===== config.mk =====
export PLATFORM = asap7
export DESIGN_NAME = multicycle_control_flat
export DESIGN_NICKNAME = d
export VERILOG_FILES = /design/src/rtl/multicycle_control_if.sv /design/src/rtl/multicycle_control.sv /design/src/flat_wrapper.sv
export SDC_FILE = /design/constraint.sdc
export NUM_CORES = 1
export LEC_CHECK = 0
export BUFFER_PORTS_ARGS = -buffer_cell BUFx2_ASAP7_75t_R
export CAP_MARGIN = 5
export CORE_MARGIN = 1.5
export CORE_UTILIZATION = 36
export CORNER = TC
export DETAILED_ROUTE_END_ITERATION = 7
export GPL_TIMING_DRIVEN = 1
export HOLD_SLACK_MARGIN = 3.0
export PLACE_DENSITY_LB_ADDON = 0.08
export SLEW_MARGIN = 20
export SYNTH_ARGS = -nofsm -noshare
export SYNTH_HDL_FRONTEND = slang
export SYNTH_SLANG_ARGS = --single-unit

===== constraint.sdc =====
# times in ps, capacitances in fF
create_clock -name clk -period 570 [get_ports clk]
set_input_delay 57 -clock clk [delete_from_list [all_inputs] [get_ports clk]]
set_output_delay 57 -clock clk [all_outputs]
set_load 2 [all_outputs]

===== src/rtl/multicycle_control_if.sv =====
// Handshake and control bundle between the multicycle datapath (master)
// and its control unit (slave).
interface multicycle_control_if #(
  parameter int COUNT_W = 32
);
  logic [5:0]         opcode;
  logic               mem_ready;
  logic               pc_write;
  logic               pc_write_cond;
  logic               iord;
  logic               mem_read;
  logic               mem_write;
  logic               ir_write;
  logic               mem_to_reg;
  logic               reg_write;
  logic               reg_dst;
  logic               alu_src_a;
  logic [1:0]         pc_source;
  logic [1:0]         alu_op;
  logic [1:0]         alu_src_b;
  logic [3:0]         state;
  logic               halted;
  logic [COUNT_W-1:0] instr_count;

  modport master (
    output opcode, mem_ready,
    input  pc_write, pc_write_cond, iord, mem_read, mem_write, ir_write,
           mem_to_reg, reg_write, reg_dst, alu_src_a, pc_source, alu_op,
           alu_src_b, state, halted, instr_count
  );

  modport slave (
    input  opcode, mem_ready,
    output pc_write, pc_write_cond, iord, mem_read, mem_write, ir_write,
           mem_to_reg, reg_write, reg_dst, alu_src_a, pc_source, alu_op,
           alu_src_b, state, halted, instr_count
  );
endinterface


===== src/rtl/multicycle_control.sv =====
// Multicycle MIPS-style control unit: Moore FSM with registered datapath
// controls and a wrapping counter of completed instruction fetches.
module multicycle_control #(
  parameter int COUNT_W = 32
) (
  input logic                 clk,
  input logic                 rst,
  multicycle_control_if.slave bus
);

  typedef enum logic [3:0] {
    FETCH   = 4'd0,
    DECODE  = 4'd1,
    MEMADR  = 4'd2,
    MEMRD   = 4'd3,
    MEMWB   = 4'd4,
    MEMWR   = 4'd5,
    EXEC    = 4'd6,
    RWB     = 4'd7,
    BRANCH  = 4'd8,
    JUMP    = 4'd9,
    ADDI_EX = 4'd10,
    ADDI_WB = 4'd11,
    HALT    = 4'd15
  } state_e;

  typedef struct packed {
    logic       pc_write;
    logic       pc_write_cond;
    logic       iord;
    logic       mem_read;
    logic       mem_write;
    logic       mem_to_reg;
    logic       reg_write;
    logic       reg_dst;
    logic       alu_src_a;
    logic [1:0] pc_source;
    logic [1:0] alu_op;
    logic [1:0] alu_src_b;
    logic       halted;
  } ctrl_t;

  localparam logic [5:0] OP_RTYPE = 6'b000000;
  localparam logic [5:0] OP_LW    = 6'b100011;
  localparam logic [5:0] OP_SW    = 6'b101011;
  localparam logic [5:0] OP_BEQ   = 6'b000100;
  localparam logic [5:0] OP_J     = 6'b000010;
  localparam logic [5:0] OP_ADDI  = 6'b001000;

  state_e             state_q, state_d;
  ctrl_t              ctrl_q;
  logic [COUNT_W-1:0] count_q, count_d;
  logic               fetchStrobe;

  // Moore decode of one state; registered so outputs switch with the state.
  function automatic ctrl_t decodeCtrl(input state_e s);
    ctrl_t c;
    c = '0;
    case (s)
      FETCH: begin
        c.mem_read  = 1'b1;
        c.alu_src_b = 2'b01;
      end
      DECODE: c.alu_src_b = 2'b11;
      MEMADR: begin
        c.alu_src_a = 1'b1;
        c.alu_src_b = 2'b10;
      end
      MEMRD: begin
        c.mem_read = 1'b1;
        c.iord     = 1'b1;
      end
      MEMWB: begin
        c.reg_write  = 1'b1;
        c.mem_to_reg = 1'b1;
      end
      MEMWR: begin
        c.mem_write = 1'b1;
        c.iord      = 1'b1;
      end
      EXEC: begin
        c.alu_src_a = 1'b1;
        c.alu_op    = 2'b10;
      end
      RWB: begin
        c.reg_dst   = 1'b1;
        c.reg_write = 1'b1;
      end
      BRANCH: begin
        c.alu_src_a     = 1'b1;
        c.alu_op        = 2'b01;
        c.pc_write_cond = 1'b1;
        c.pc_source     = 2'b01;
      end
      JUMP: begin
        c.pc_write  = 1'b1;
        c.pc_source = 2'b10;
      end
      ADDI_EX: begin
        c.alu_src_a = 1'b1;
        c.alu_src_b = 2'b10;
      end
      ADDI_WB: c.reg_write = 1'b1;
      HALT:    c.halted    = 1'b1;
      default: c = '0;
    endcase
    return c;
  endfunction

  always_comb begin
    state_d = state_q;
    count_d = count_q;
    case (state_q)
      FETCH: begin
        if (bus.mem_ready) begin
          state_d = DECODE;
          count_d = count_q + COUNT_W'(1);
        end
      end
      DECODE: begin
        case (bus.opcode)
          OP_RTYPE:     state_d = EXEC;
          OP_LW, OP_SW: state_d = MEMADR;
          OP_BEQ:       state_d = BRANCH;
          OP_J:         state_d = JUMP;
          OP_ADDI:      state_d = ADDI_EX;
          default:      state_d = HALT;
        endcase
      end
      MEMADR:  state_d = (bus.opcode == OP_LW) ? MEMRD : MEMWR;
      MEMRD:   if (bus.mem_ready) state_d = MEMWB;
      MEMWB:   state_d = FETCH;
      MEMWR:   if (bus.mem_ready) state_d = FETCH;
      EXEC:    state_d = RWB;
      RWB:     state_d = FETCH;
      BRANCH:  state_d = FETCH;
      JUMP:    state_d = FETCH;
      ADDI_EX: state_d = ADDI_WB;
      ADDI_WB: state_d = FETCH;
      HALT:    state_d = HALT;
      default: state_d = HALT;
    endcase
  end

  // Reset loads the FETCH decode directly, so an aborted memory or register
  // strobe drops the moment reset asserts.
  always_ff @(posedge clk or negedge rst) begin
    if (!rst) begin
      state_q <= FETCH;
      ctrl_q  <= decodeCtrl(FETCH);
      count_q <= '0;
    end else begin
      state_q <= state_d;
      ctrl_q  <= decodeCtrl(state_d);
      count_q <= count_d;
    end
  end

  // Instruction-register load and PC increment complete with the memory read.
  assign fetchStrobe = (state_q == FETCH) && bus.mem_ready && rst;

  assign bus.pc_write      = ctrl_q.pc_write | fetchStrobe;
  assign bus.ir_write      = fetchStrobe;
  assign bus.pc_write_cond = ctrl_q.pc_write_cond;
  assign bus.iord          = ctrl_q.iord;
  assign bus.mem_read      = ctrl_q.mem_read;
  assign bus.mem_write     = ctrl_q.mem_write;
  assign bus.mem_to_reg    = ctrl_q.mem_to_reg;
  assign bus.reg_write     = ctrl_q.reg_write;
  assign bus.reg_dst       = ctrl_q.reg_dst;
  assign bus.alu_src_a     = ctrl_q.alu_src_a;
  assign bus.pc_source     = ctrl_q.pc_source;
  assign bus.alu_op        = ctrl_q.alu_op;
  assign bus.alu_src_b     = ctrl_q.alu_src_b;
  assign bus.halted        = ctrl_q.halted;
  assign bus.state         = state_q;
  assign bus.instr_count   = count_q;

endmodule


===== src/flat_wrapper.sv =====
// flat-port wrapper written by rule: the top's interface ports become plain ports
module multicycle_control_flat 
#(
  parameter int COUNT_W = 32
)
  (clk, rst, bus_opcode, bus_mem_ready, bus_pc_write, bus_pc_write_cond, bus_iord, bus_mem_read, bus_mem_write, bus_ir_write, bus_mem_to_reg, bus_reg_write, bus_reg_dst, bus_alu_src_a, bus_pc_source, bus_alu_op, bus_alu_src_b, bus_state, bus_halted, bus_instr_count);
  multicycle_control_if #(.COUNT_W(COUNT_W)) bus_i ();
  input logic clk;
  input logic rst;
  input wire logic [$bits(bus_i.opcode)-1:0] bus_opcode;
  input wire logic [$bits(bus_i.mem_ready)-1:0] bus_mem_ready;
  output wire logic [$bits(bus_i.pc_write)-1:0] bus_pc_write;
  output wire logic [$bits(bus_i.pc_write_cond)-1:0] bus_pc_write_cond;
  output wire logic [$bits(bus_i.iord)-1:0] bus_iord;
  output wire logic [$bits(bus_i.mem_read)-1:0] bus_mem_read;
  output wire logic [$bits(bus_i.mem_write)-1:0] bus_mem_write;
  output wire logic [$bits(bus_i.ir_write)-1:0] bus_ir_write;
  output wire logic [$bits(bus_i.mem_to_reg)-1:0] bus_mem_to_reg;
  output wire logic [$bits(bus_i.reg_write)-1:0] bus_reg_write;
  output wire logic [$bits(bus_i.reg_dst)-1:0] bus_reg_dst;
  output wire logic [$bits(bus_i.alu_src_a)-1:0] bus_alu_src_a;
  output wire logic [$bits(bus_i.pc_source)-1:0] bus_pc_source;
  output wire logic [$bits(bus_i.alu_op)-1:0] bus_alu_op;
  output wire logic [$bits(bus_i.alu_src_b)-1:0] bus_alu_src_b;
  output wire logic [$bits(bus_i.state)-1:0] bus_state;
  output wire logic [$bits(bus_i.halted)-1:0] bus_halted;
  output wire logic [$bits(bus_i.instr_count)-1:0] bus_instr_count;
  assign bus_i.opcode = bus_opcode;
  assign bus_i.mem_ready = bus_mem_ready;
  assign bus_pc_write = bus_i.pc_write;
  assign bus_pc_write_cond = bus_i.pc_write_cond;
  assign bus_iord = bus_i.iord;
  assign bus_mem_read = bus_i.mem_read;
  assign bus_mem_write = bus_i.mem_write;
  assign bus_ir_write = bus_i.ir_write;
  assign bus_mem_to_reg = bus_i.mem_to_reg;
  assign bus_reg_write = bus_i.reg_write;
  assign bus_reg_dst = bus_i.reg_dst;
  assign bus_alu_src_a = bus_i.alu_src_a;
  assign bus_pc_source = bus_i.pc_source;
  assign bus_alu_op = bus_i.alu_op;
  assign bus_alu_src_b = bus_i.alu_src_b;
  assign bus_state = bus_i.state;
  assign bus_halted = bus_i.halted;
  assign bus_instr_count = bus_i.instr_count;
  multicycle_control #(.COUNT_W(COUNT_W)) u_core (.clk(clk), .rst(rst), .bus(bus_i));
endmodule

Word-level counts from Yosys, hierarchy flattened:

Cells that the tools add are included.

* add/subtract/negate cells: 1
* equal/unequal tests: 28
* multiplexer cells: 19
* bitwise gates (word level): 1
* reductions and logical operators: 13

Operators by type and width (count)
* $eq 4x4->1 const B: 9
* $add 32x1->32 const B: 1
* $eq 4x3->1 const B: 8
* $pmux 4 s8: 1
* $pmux 4 s5: 1
* $eq 4x2->1 const B: 4
* $eq 6x6->1 const B: 2
* $mux 4: 3
* $mux 1: 10
* $eq 4x1->1 const B: 2
* $logic_not 4->1: 2
* $pmux 2 s2: 2
* $reduce_or 2->1: 4
* $eq 6x2->1 const B: 1
* $eq 6x3->1 const B: 1
* $eq 6x4->1 const B: 1
* $logic_not 6->1: 1
* $pmux 2 s3: 1
* $reduce_or 5->1: 1
* $reduce_or 4->1: 1
* $mux 3: 1
* $reduce_or 3->1: 1
* $logic_and 1x1->1: 2
* $reduce_and 2->1: 1
* $or 1x1->1: 1

* bits in registers: 52
* input port bits: 9
* word-level logic and storage cells: 77

Longest topological paths before layout:

Gate-level depths: netlist of run 1.

* word-level depth: 7
* gate-level depth with buffers: 8

Worst setup path before layout of run 1:

Ideal clock, no wire load.

* path type: reg-to-reg
* start: register u_core.state_q[0], in the netlist u_core.bus.state[0]
* end: register u_core.count_q[27], in the netlist u_core.bus.instr_count[27]
* library setup time: 26.5 ps
* arrival: 319.8 ps
* path slack: 223.8 ps
* stages on the path, launching flop included: 8
* clock period less this slack: 346.2 ps
* cells stage by stage: DFFASRHQNx1 > BUFx6f > AND5x2 > AND5x2 > NAND3x2 > OR4x1 > OR5x1 > XNOR2x1

* word-level cells in the longest chain between the ends: 2

RTL lines
* start: declaration: line multicycle_control.sv:50 `state_e state_q, state_d;`
* start signal: assignment: line multicycle_control.sv:153 `state_q <= state_d;`
* $logic_not 4->1: line multicycle_control.sv:113 `case (state_q)`
* $reduce_and 2->1 (no line)
* end signal: assignment: line multicycle_control.sv:155 `count_q <= count_d;`
* end: declaration: line multicycle_control.sv:52 `logic [COUNT_W-1:0] count_q, count_d;`

Every way passes these cells.
A chain may end at the register's enable or synchronous reset.

Worst setup path in the final report of run 1:

Same ends and word-level chain as after synthesis.

==> flow_metrics.py, run 1 <==
metrics = {
    "synthesis": {
        "ys_warn_count": 1,
        "synth_seq_cells": 49,
        "synthArstFlopShare": 1.00,
        "synthFlopType": "DFFASRHQNx1",
        "synthesis.area_um2": 37.9,
        "avgSynthCellArea_um2": 0.151,
        "ys_seq_area_frac": 0.490,
        "postSynthCellCount": 251,
        "synth_cell_types": 33,
    },
    "timing": {
        "fin_setup_tns_ps": 0,
        "clock_skew_ps": 5.71,
        "fin_ws_ps": 188,
        "maxSlewViolCount": 0,
        "slew_headroom": 0.636,
        "rsz0062_at_grt": "no",
        "fin_crit_ps": 382,
        "setup_viol": 0,
        "max_freq_mhz": 2620,
        "worst_slew_pin_slew_ps": 117,
        "hold_viol": 0,
        "fin_crit_sh": 0.670,
    },
    "drt": {
        "viasPerCell": 5.72,
        "drt_wl_total_um": 714,
        "m4_length_um": 50,
        "first_iter_violations": 58,
        "wl_m3_um": 370,
        "num_vias": 2488,
        "wl_m2_um": 259,
        "drtPass1Iterations": 4,
        "wl_per_cell_um": 1.64,
        "antenna_left": 0,
        "drcViolationCount": 0,
        "top_layer_used": "M5",
    },
    "floorplanning": {
        "start_util": 0.372,
        "dieArea_um2": 176,
        "rows": 37,
        "die_h_um": 13.3,
        "io_pins": 62,
        "die_w_um": 13.3,
        "core_area_um2": 102,
    },
    "worst_setup_path": {
        "critPathCaptureType": "flip-flop",
        "worst_path_largest_cell_delay_ps": 100,
        "worstPathRequired_ps": 610,
        "cp_cell_sequence": "AND5x2 > AND5x2 > NAND3x2 > OR4x1 > OR5x1 > XNOR2x1",
        "criticalPathCategory": "flip-flop to flip-flop",
        "cp_top_family": "simple AND/OR/NAND/NOR gates",
        "crit_path_top_delay_cell": "DFFASRHQNx1",
        "crit_fanout": 10,
        "critPathLaunchType": "flip-flop",
        "critPathArrivalTime_ps": 421,
        "crit_top_cell": "AND5x2",
        "path_buf_inv": 0,
    },
    "cells_and_area": {
        "largest_register_ffs": 32,
        "utilization": 0.457,
        "area_growth_pct": 23.0,
        "drive_gt1_frac": 0.332,
        "layout_commonest_cell": "BUFx2",
        "final_cell_mix": "BUFx2 (67), INVx1 (58), DFFASRHQNx1 (49), TIEHIx1 (49), XNOR2x2 (23)",
        "diodes": 0,
        "fin_nets": 370,
    },
    "placed_design": {
        "dp_hpwl_um": 581,
        "gp_congestion": 0.514,
        "io_buffers": 61,
        "pre_cts_slack_ps": 194,
    },
    "global_routing": {
        "overflow": 0,
        "grt_max_degree": 37,
        "grt_usage": 0.0512,
        "grt_pass1_vias": 2364,
        "grt_pass1_wl_um": 1170,
    },
    "clock_network": {
        "cts_hold_buf": 1,
        "cts_tree": "built",
        "clock-root-buffer": "BUFx2",
        "cts_resized": 0,
        "cts_made_buffers": 5,
        "clock_latency_ps": 57,
        "postCtsSetupRepairBufs": 0,
        "clockBufferDepth": 2,
        "htree_levels": 2,
        "cts_sinks": 49,
        "clk_pin_slew_worst_paths_ps": 43,
    },
    "job": {
        "max-cap-violations": 0,
    },
    "worst_hold_path": {
        "hold_path.class": "primary input to asynchronous set/reset pin",
    },
    "outcome": {
        "status": "completed",
    },
    "power_and_ir_drop": {
        "p_leak_nw": 30.9,
        "peakVddDrop_mv": 1.97,
        "power_density_mw_per_mm2": 7360,
    },
}
[synth_stat cells (2+ instances only)]
cell | instances | share of area
DFFASRHQNx1 | 49 | 0.49
NAND2x1 | 5 | 0.012
OR2x2 | 5 | 0.012
XNOR2x1 | 3 | 0.014
AO21x1 | 5 | 0.012
BUFx6f | 2 | 0.0077
AND3x1 | 8 | 0.018
OA21x2 | 6 | 0.016
OR5x1 | 5 | 0.015
OR4x1 | 13 | 0.035
BUFx2 | 4 | 0.0077
OAI21x1 | 3 | 0.0092
XNOR2x2 | 23 | 0.097
INVx1 | 58 | 0.067
NOR3x1 | 6 | 0.025
NOR2x1 | 11 | 0.025
AND5x2 | 2 | 0.015
AND2x2 | 11 | 0.025
OR3x1 | 18 | 0.042
[through the flow]
| stage | total power [mW] | std cells | hold slack (ps) | cell area [um^2] |
|---|---|---|---|---|
| 4_1_cts | 0.348 | 435 | 11.6 | 46.6 |
| 5_1_grt | 0.360 | 435 | 9.87 | 46.6 |
| 3_5_place_dp | 0.300 | 427 | 66.3 | 45.9 |
| 6_report | 0.343 | 435 | 13.4 | 46.6 |
| 2_1_floorplan | 0.267 | 299 | 30.3 | 40.0 |
| 3_3_place_gp | 0.301 | 427 | 65.7 | 45.9 |
[power breakdown]
part	total [mW]	leakage [nW]	switching, mW	internal, mW
combinational	0.161	22.0	0.0873	0.0735
clock	0.0483	0.725	0.0312	0.0171
sequential	0.134	8.15	0.0228	0.111
[per-layer routing]
| layer | global-route usage | up-vias |
|---|---|---|
| M7 | 0 | - |
| M6 | 0 | 0 |
| M5 | 0.0190 | 0 |
| M4 | 0.0207 | 43 |
| M3 | 0.110 | 117 |
| M2 | 0.0999 | 1363 |
| M1 | - | 965 |
[logic make-up after synthesis]
group,after synthesis,synth area share
simple gates,88,0.243
flops,49,0.490
xor+xnor,26,0.111
compound gates,21,0.0673
other cells,1,0.00115
buf+inv,66,0.0877
[final cells by class]
cell class | instances | area (um^2)
inverters | 58 | 2.54
flip-flops and latches | 49 | 18.6
fillers | 567 | 55.3
repair buffers | 63 | 4.61
well taps | 74 | 2.16
multi-input cells | 135 | 16.0
clock inverters | 1 | 0.0729
clock buffers | 6 | 0.569
tie cells | 49 | 2.14
[final timing paths]
path	start	to	slack, ps	cells after the start
setup / recovery	u_core.bus.state[0]$_DFF_PN0_	u_core.bus.instr_count[27]$_DFFE_PN0P_	188	6
hold / removal	rst	u_core.bus.instr_count[4]$_DFFE_PN0P_	13	2
setup reg to reg	u_core.bus.state[0]$_DFF_PN0_	u_core.bus.instr_count[27]$_DFFE_PN0P_	188	6
hold reg to reg	u_core.bus.instr_count[31]$_DFFE_PN0P_	u_core.bus.instr_count[31]$_DFFE_PN0P_	63	2
max in group asynchronous	rst	u_core.bus.mem_read$_DFF_PN1_	430	3
min in group clk	bus_mem_ready	u_core.bus.mem_to_reg$_DFF_PN0_	19	2
(Power assumes the default switching activity.)
==> inputs of run 2 (changes only) <==
clock period = 335 ps   (was 570 ps; I/O delays follow)
==> run 2 against run 1 <==
Effect of this change: clock skew down 0.088 ps; cell area up 3.8%; via count rose by 3.3%; routed wire length rose by 3.6%; sequential power increased by 58%; die area is the same; first-iteration DRC count up 28%; final cell count grew 4.8%; setup slack lost 180 ps; global-route usage up 0.22 points; largest cell class unchanged; highest routed layer unchanged.
==> flow_metrics.py, run 2 (same netlist as run 1, synthesis figures left out) <==
metrics = {
    "outcome": {
        "status": "completed",
    },
    "timing": {
        "hold_viol": 0,
        "maxSlewViolCount": 0,
        "fin_setup_tns_ps": 0,
        "clock_skew_ps": 5.62,
        "worst_slew_pin_slew_ps": 99.2,
        "setup_viol": 0,
        "slew_headroom": 0.690,
        "fin_crit_sh": 0.971,
        "max_freq_mhz": 3070,
        "rsz0062_at_grt": "no",
        "hold_slack_ps": 12.0,
        "fin_crit_ps": 325,
    },
    "clock_network": {
        "clk_pin_slew_worst_paths_ps": 42,
        "htree_levels": 2,
        "postCtsSetupRepairBufs": 0,
        "cts_sinks": 49,
        "clock_latency_ps": 57,
        "cts_tree": "built",
        "clock-root-buffer": "BUFx2",
        "cts_made_buffers": 5,
        "clockBufferDepth": 2,
    },
    "floorplanning": {
        "rows": 37,
        "die_w_um": 13.3,
        "dieArea_um2": 176,
        "die_h_um": 13.3,
        "io_pins": 62,
        "start_util": 0.372,
        "core_area_um2": 102,
    },
    "cells_and_area": {
        "drive_gt1_frac": 0.369,
        "fin_nets": 391,
        "area_growth_pct": 27.7,
        "final_cell_mix": "BUFx2 (70), INVx1 (58), DFFASRHQNx1 (49), TIEHIx1 (49), XNOR2x2 (23)",
        "largest_register_ffs": 32,
        "fin_cells": 456,
        "layout_commonest_cell": "BUFx2",
        "nFillCells": 587,
        "diodes": 0,
    },
    "worst_setup_path": {
        "critPathCaptureType": "flip-flop",
        "critPathArrivalTime_ps": 367,
        "critPathLaunchType": "flip-flop",
        "criticalPathCategory": "flip-flop to flip-flop",
        "worstPathRequired_ps": 377,
        "crit_fanout": 5,
    },
    "drt": {
        "first_iter_violations": 74,
        "wl_per_cell_um": 1.62,
        "antenna_left": 0,
        "viasPerCell": 5.63,
        "wl_m3_um": 381,
        "num_vias": 2569,
        "drcViolationCount": 0,
        "drt_wl_total_um": 740,
        "drtPass1Iterations": 2,
        "m4_length_um": 55,
        "wl_m2_um": 272,
    },
    "power_and_ir_drop": {
        "comb_power_share": 0.523,
        "p_leak_nw": 33.4,
        "pwr-share-seq": 0.347,
        "switching_share": 0.403,
        "intPower_mw": 0.365,
        "p_sw_mw": 0.246,
        "peakVddDrop_mv": 2.79,
        "p_clk_frac": 0.130,
        "power_density_mw_per_mm2": 12600,
    },
    "global_routing": {
        "grt_pass1_vias": 2446,
        "overflow": 0,
        "grt_usage": 0.0535,
        "grt_pass1_wl_um": 1230,
        "grt_max_degree": 34,
    },
    "job": {
        "max-cap-violations": 0,
    },
    "worst_hold_path": {
        "hold_path.class": "primary input to flip-flop",
    },
    "placed_design": {
        "gp_congestion": 0.541,
        "dp_cells": 446,
        "dp_hpwl_um": 603,
        "io_buffers": 61,
    },
}
[run 2: cell types whose count changed in the layout (fill, tap and decap cells not counted), sizes merged]
cell  previous run  this run
INV             59        58
BUF             69        91
[run 2: what timing repair did]
| action | in CTS | in global routing |
|---|---|---|
| resized for setup | 0 | 0 |
| hold buffers | 3 | 0 |
| hold endpoints to repair | 17 | 0 |
| endpoints found under the setup margin | 0 | 1 |
[run 2: layout make-up]
class,instances,area [um^2],area share
Multi-Input combinational cell,135,16.0,0.330
Tie cell,49,2.14,0.0443
Sequential cell,49,18.6,0.384
Inverter,58,2.54,0.0524
Tap cell,74,2.16,0.0446
Timing Repair Buffer,84,6.42,0.133
Clock buffer,7,0.612,0.0127
[run 2: worst max-delay path, cell delays in order (launching register included)]
cell,delay (ps)
DFFASRHQNx1,69
OR4x1,40
OR5x1,54
OR4x1,55
OR4x1,44
NOR3x1,21
XNOR2x2,28
[run 2: stage by stage]
stage               cell area [um^2]   util  power [mW]  worst slack (ps)
floorplan                       40.0      -       0.455             0.520
global placement                47.6  0.467       0.539              15.0
detailed placement              47.6  0.467       0.538              11.7
CTS                             48.4  0.475       0.617              1.58
global route                    48.4  0.475       0.640             0.615
finish                          48.4  0.475       0.611              9.65
[run 2: power groups by stage]
stage / sequential (mW) / clock, mW / combinational [mW]
after floorplan: 0.216 / 0 / 0.239
after global routing: 0.214 / 0.0872 / 0.339
after global placement: 0.216 / 0 / 0.322
after CTS: 0.212 / 0.0820 / 0.323
after detailed placement: 0.217 / 0 / 0.321
final: 0.212 / 0.0797 / 0.319
[run 2: metal layers]
layer	part of all wire	track usage
M2	0.37	0.110
M3	0.51	0.111
M4	0.074	0.0198
M5	0.042	0.0195
M6	0	0
M7	0	0
[run 2: path summary, 6_finish.rpt]
path | from | to | slack, ps | cells past startpoint
setup / recovery | u_core.bus.instr_count[0]$_DFFE_PN0P_ | u_core.bus.instr_count[20]$_DFFE_PN0P_ | 10 | 6
hold / removal | bus_mem_ready | u_core.bus.mem_to_reg$_DFF_PN0_ | 12 | 3
setup reg to reg | u_core.bus.instr_count[0]$_DFFE_PN0P_ | u_core.bus.instr_count[20]$_DFFE_PN0P_ | 10 | 6
hold reg to reg | u_core.bus.instr_count[31]$_DFFE_PN0P_ | u_core.bus.instr_count[31]$_DFFE_PN0P_ | 63 | 2
max in group asynchronous | rst | u_core.bus.mem_read$_DFF_PN1_ | 254 | 3
min in group asynchronous | rst | u_core.bus.alu_src_b[1]$_DFF_PN0_ | 16 | 3
==> inputs of run 3 (changes only) <==
CORE_UTILIZATION = 50   (was 36)
GPL_ROUTABILITY_DRIVEN = 0   (was unset)
PLACE_DENSITY = 0.78   (was unset)
PLACE_DENSITY_LB_ADDON = unset   (was 0.08)
==> run 3 against run 2 <==
Effect of this change: core utilization is 19 points higher; sequential share of layout area rose by 0.27 points; total power grew 1.2%; clock power grew 8.0%; largest cell class unchanged; critical path type unchanged.
==> flow_metrics.py, run 3 (same netlist as run 1, synthesis figures left out) <==
metrics = {
    "outcome": {
        "status": "completed",
    },
    "worst_setup_path": {
        "cp_cell_sequence": "OR4x1 > OR5x1 > OR4x1 > OR4x1 > NOR3x1 > XNOR2x2",
        "criticalPathCategory": "flip-flop to flip-flop",
        "critPathLaunchType": "flip-flop",
        "critPathLaunch": "u_core.bus.instr_count[3]$_DFFE_PN0P_",
        "r2r-start": "u_core.bus.instr_count[3]$_DFFE_PN0P_",
        "crit_fanout": 5,
        "ff2ff_path_depth": 6,
        "critPathArrivalTime_ps": 371,
        "critPathCaptureType": "flip-flop",
        "crit_top_cell": "OR4x1",
        "worst_path_largest_cell_delay_ps": 71,
        "worstPathRequired_ps": 379,
        "crit_path_end": "u_core.bus.instr_count[20]$_DFFE_PN0P_",
        "r2r_slack_ps": 8,
        "reg2reg_to": "u_core.bus.instr_count[20]$_DFFE_PN0P_",
        "crit_path_top_delay_cell": "DFFASRHQNx1",
    },
    "clock_network": {
        "postCtsSetupRepairBufs": 0,
        "clock-root-buffer": "BUFx2",
        "cts_resized": 0,
        "cts_made_buffers": 5,
        "clk_pin_slew_worst_paths_ps": 46,
        "cts_sinks": 49,
        "clockBufferDepth": 2,
        "cts_tree": "built",
        "htree_levels": 2,
        "clock_latency_ps": 58,
    },
    "cells_and_area": {
        "largest_register_ffs": 32,
        "fin_cells": 444,
        "utilization": 0.661,
        "nFillCells": 413,
        "design_area_um2": 48.1,
        "fin_nets": 390,
        "drive_gt1_frac": 0.369,
        "layout_commonest_cell": "BUFx2",
        "diodes": 0,
        "area_growth_pct": 26.8,
        "final_cell_mix": "BUFx2 (69), INVx1 (58), DFFASRHQNx1 (49), TIEHIx1 (49), XNOR2x2 (23)",
    },
    "power_and_ir_drop": {
        "p_clk_frac": 0.139,
        "switching_share": 0.407,
        "p_sw_mw": 0.252,
        "peakVddDrop_mv": 3.96,
        "intPower_mw": 0.367,
        "p_leak_nw": 33.4,
        "power_density_mw_per_mm2": 12900,
        "total_power_mw": 0.618,
        "pwr-share-seq": 0.343,
        "comb_power_share": 0.518,
    },
    "timing": {
        "hold_viol": 0,
        "rsz0062_at_grt": "no",
        "max_freq_mhz": 3060,
        "fin_ws_ps": 8.41,
        "clock_skew_ps": 6.49,
        "fin_crit_sh": 0.975,
        "slew_headroom": 0.683,
        "fin_crit_ps": 327,
        "setup_viol": 0,
        "maxSlewViolCount": 0,
        "hold_slack_ps": 10.0,
        "fin_setup_tns_ps": 0,
        "worst_slew_pin_slew_ps": 101,
    },
    "floorplanning": {
        "io_pins": 62,
        "die_w_um": 11.7,
        "rows": 31,
        "start_util": 0.521,
        "core_area_um2": 72.8,
        "dieArea_um2": 137,
        "die_h_um": 11.7,
    },
    "job": {
        "max-cap-violations": 0,
    },
    "global_routing": {
        "grt_usage": 0.0657,
        "grt_pass1_wl_um": 1190,
        "overflow": 0,
        "grt_pass1_vias": 2499,
        "grt_max_degree": 34,
    },
    "drt": {
        "drcViolationCount": 0,
        "drt_wl_total_um": 716,
        "viasPerCell": 5.85,
        "antenna_left": 0,
        "wl_per_cell_um": 1.61,
        "m4_length_um": 67,
        "wl_m3_um": 367,
        "drtPass1Iterations": 2,
        "num_vias": 2599,
        "first_iter_violations": 64,
        "wl_m2_um": 258,
    },
    "placed_design": {
        "io_buffers": 61,
        "dp_hpwl_um": 583,
        "place_area_um2": 47.1,
        "dp_cells": 433,
        "pre_cts_slack_ps": 11.0,
    },
    "worst_hold_path": {
        "hold_path.class": "primary input to asynchronous set/reset pin",
    },
}
==> run 3: cell types whose count changed in the layout (fill, tap and decap cells not counted) <==
cell    change
BUFx10      +1
BUFx2       -1
BUFx3       -1
BUFx8       -1
INVx3       +2
==> run 3: critical path, delay by kind of cell, from the launching register on <==
| family | cells | cell delay, ps |
|---|---|---|
| and+or+nand+nor | 5 | 213 |
| DFF | 1 | 71 |
| xor gates and xnor gates | 1 | 29 |
==> run 3: power by group through the flow <==
| stage | Combinational (mW) | Sequential, mW | Clock, mW |
|---|---|---|---|
| 5_1_grt | 0.337 | 0.214 | 0.0917 |
| 4_1_cts | 0.322 | 0.212 | 0.0870 |
| 3_5_place_dp | 0.320 | 0.218 | 0 |
| 6_report | 0.320 | 0.212 | 0.0861 |
| 2_1_floorplan | 0.239 | 0.216 | 0 |
| 3_3_place_gp | 0.318 | 0.216 | 0 |
==> run 3: per-layer routing <==
layer,global-route usage,share of wire
M6,0,0
M4,0.0222,0.094
M7,0,0
M2,0.138,0.36
M3,0.140,0.51
M5,0.0196,0.031
==> run 3: area by class of cell <==
cell class                      instances  area, um^2  area share
Timing Repair Buffer                   83        6.33       0.132
Multi-Input combinational cell        135        16.0       0.332
Clock buffer                            6       0.569      0.0118
Clock inverter                          2       0.146     0.00303
Inverter                               58        2.54      0.0528
Tap cell                               62        1.81      0.0376
Sequential cell                        49        18.6       0.386
Tie cell                               49        2.14      0.0446
==> run 3: worst min path at each step <==
stage	end	slack, ps	depth (start not counted)
after floorplan	u_core.bus.alu_src_b[0]$_DFF_PN1_	7	0
after global placement	u_core.bus.instr_count[15]$_DFFE_PN0P_	46	1
after global routing	u_core.bus.mem_to_reg$_DFF_PN0_	9	3
final	u_core.bus.instr_count[15]$_DFFE_PN0P_	10	3
after CTS	u_core.bus.mem_to_reg$_DFF_PN0_	10	3
after detailed placement	u_core.bus.instr_count[15]$_DFFE_PN0P_	46	1
==> run 3: what timing repair did <==
action | CTS | global route
endpoints found under the hold margin | 17 | 0
hold buffers | 3 | 0
setup endpoints to repair | 0 | 1
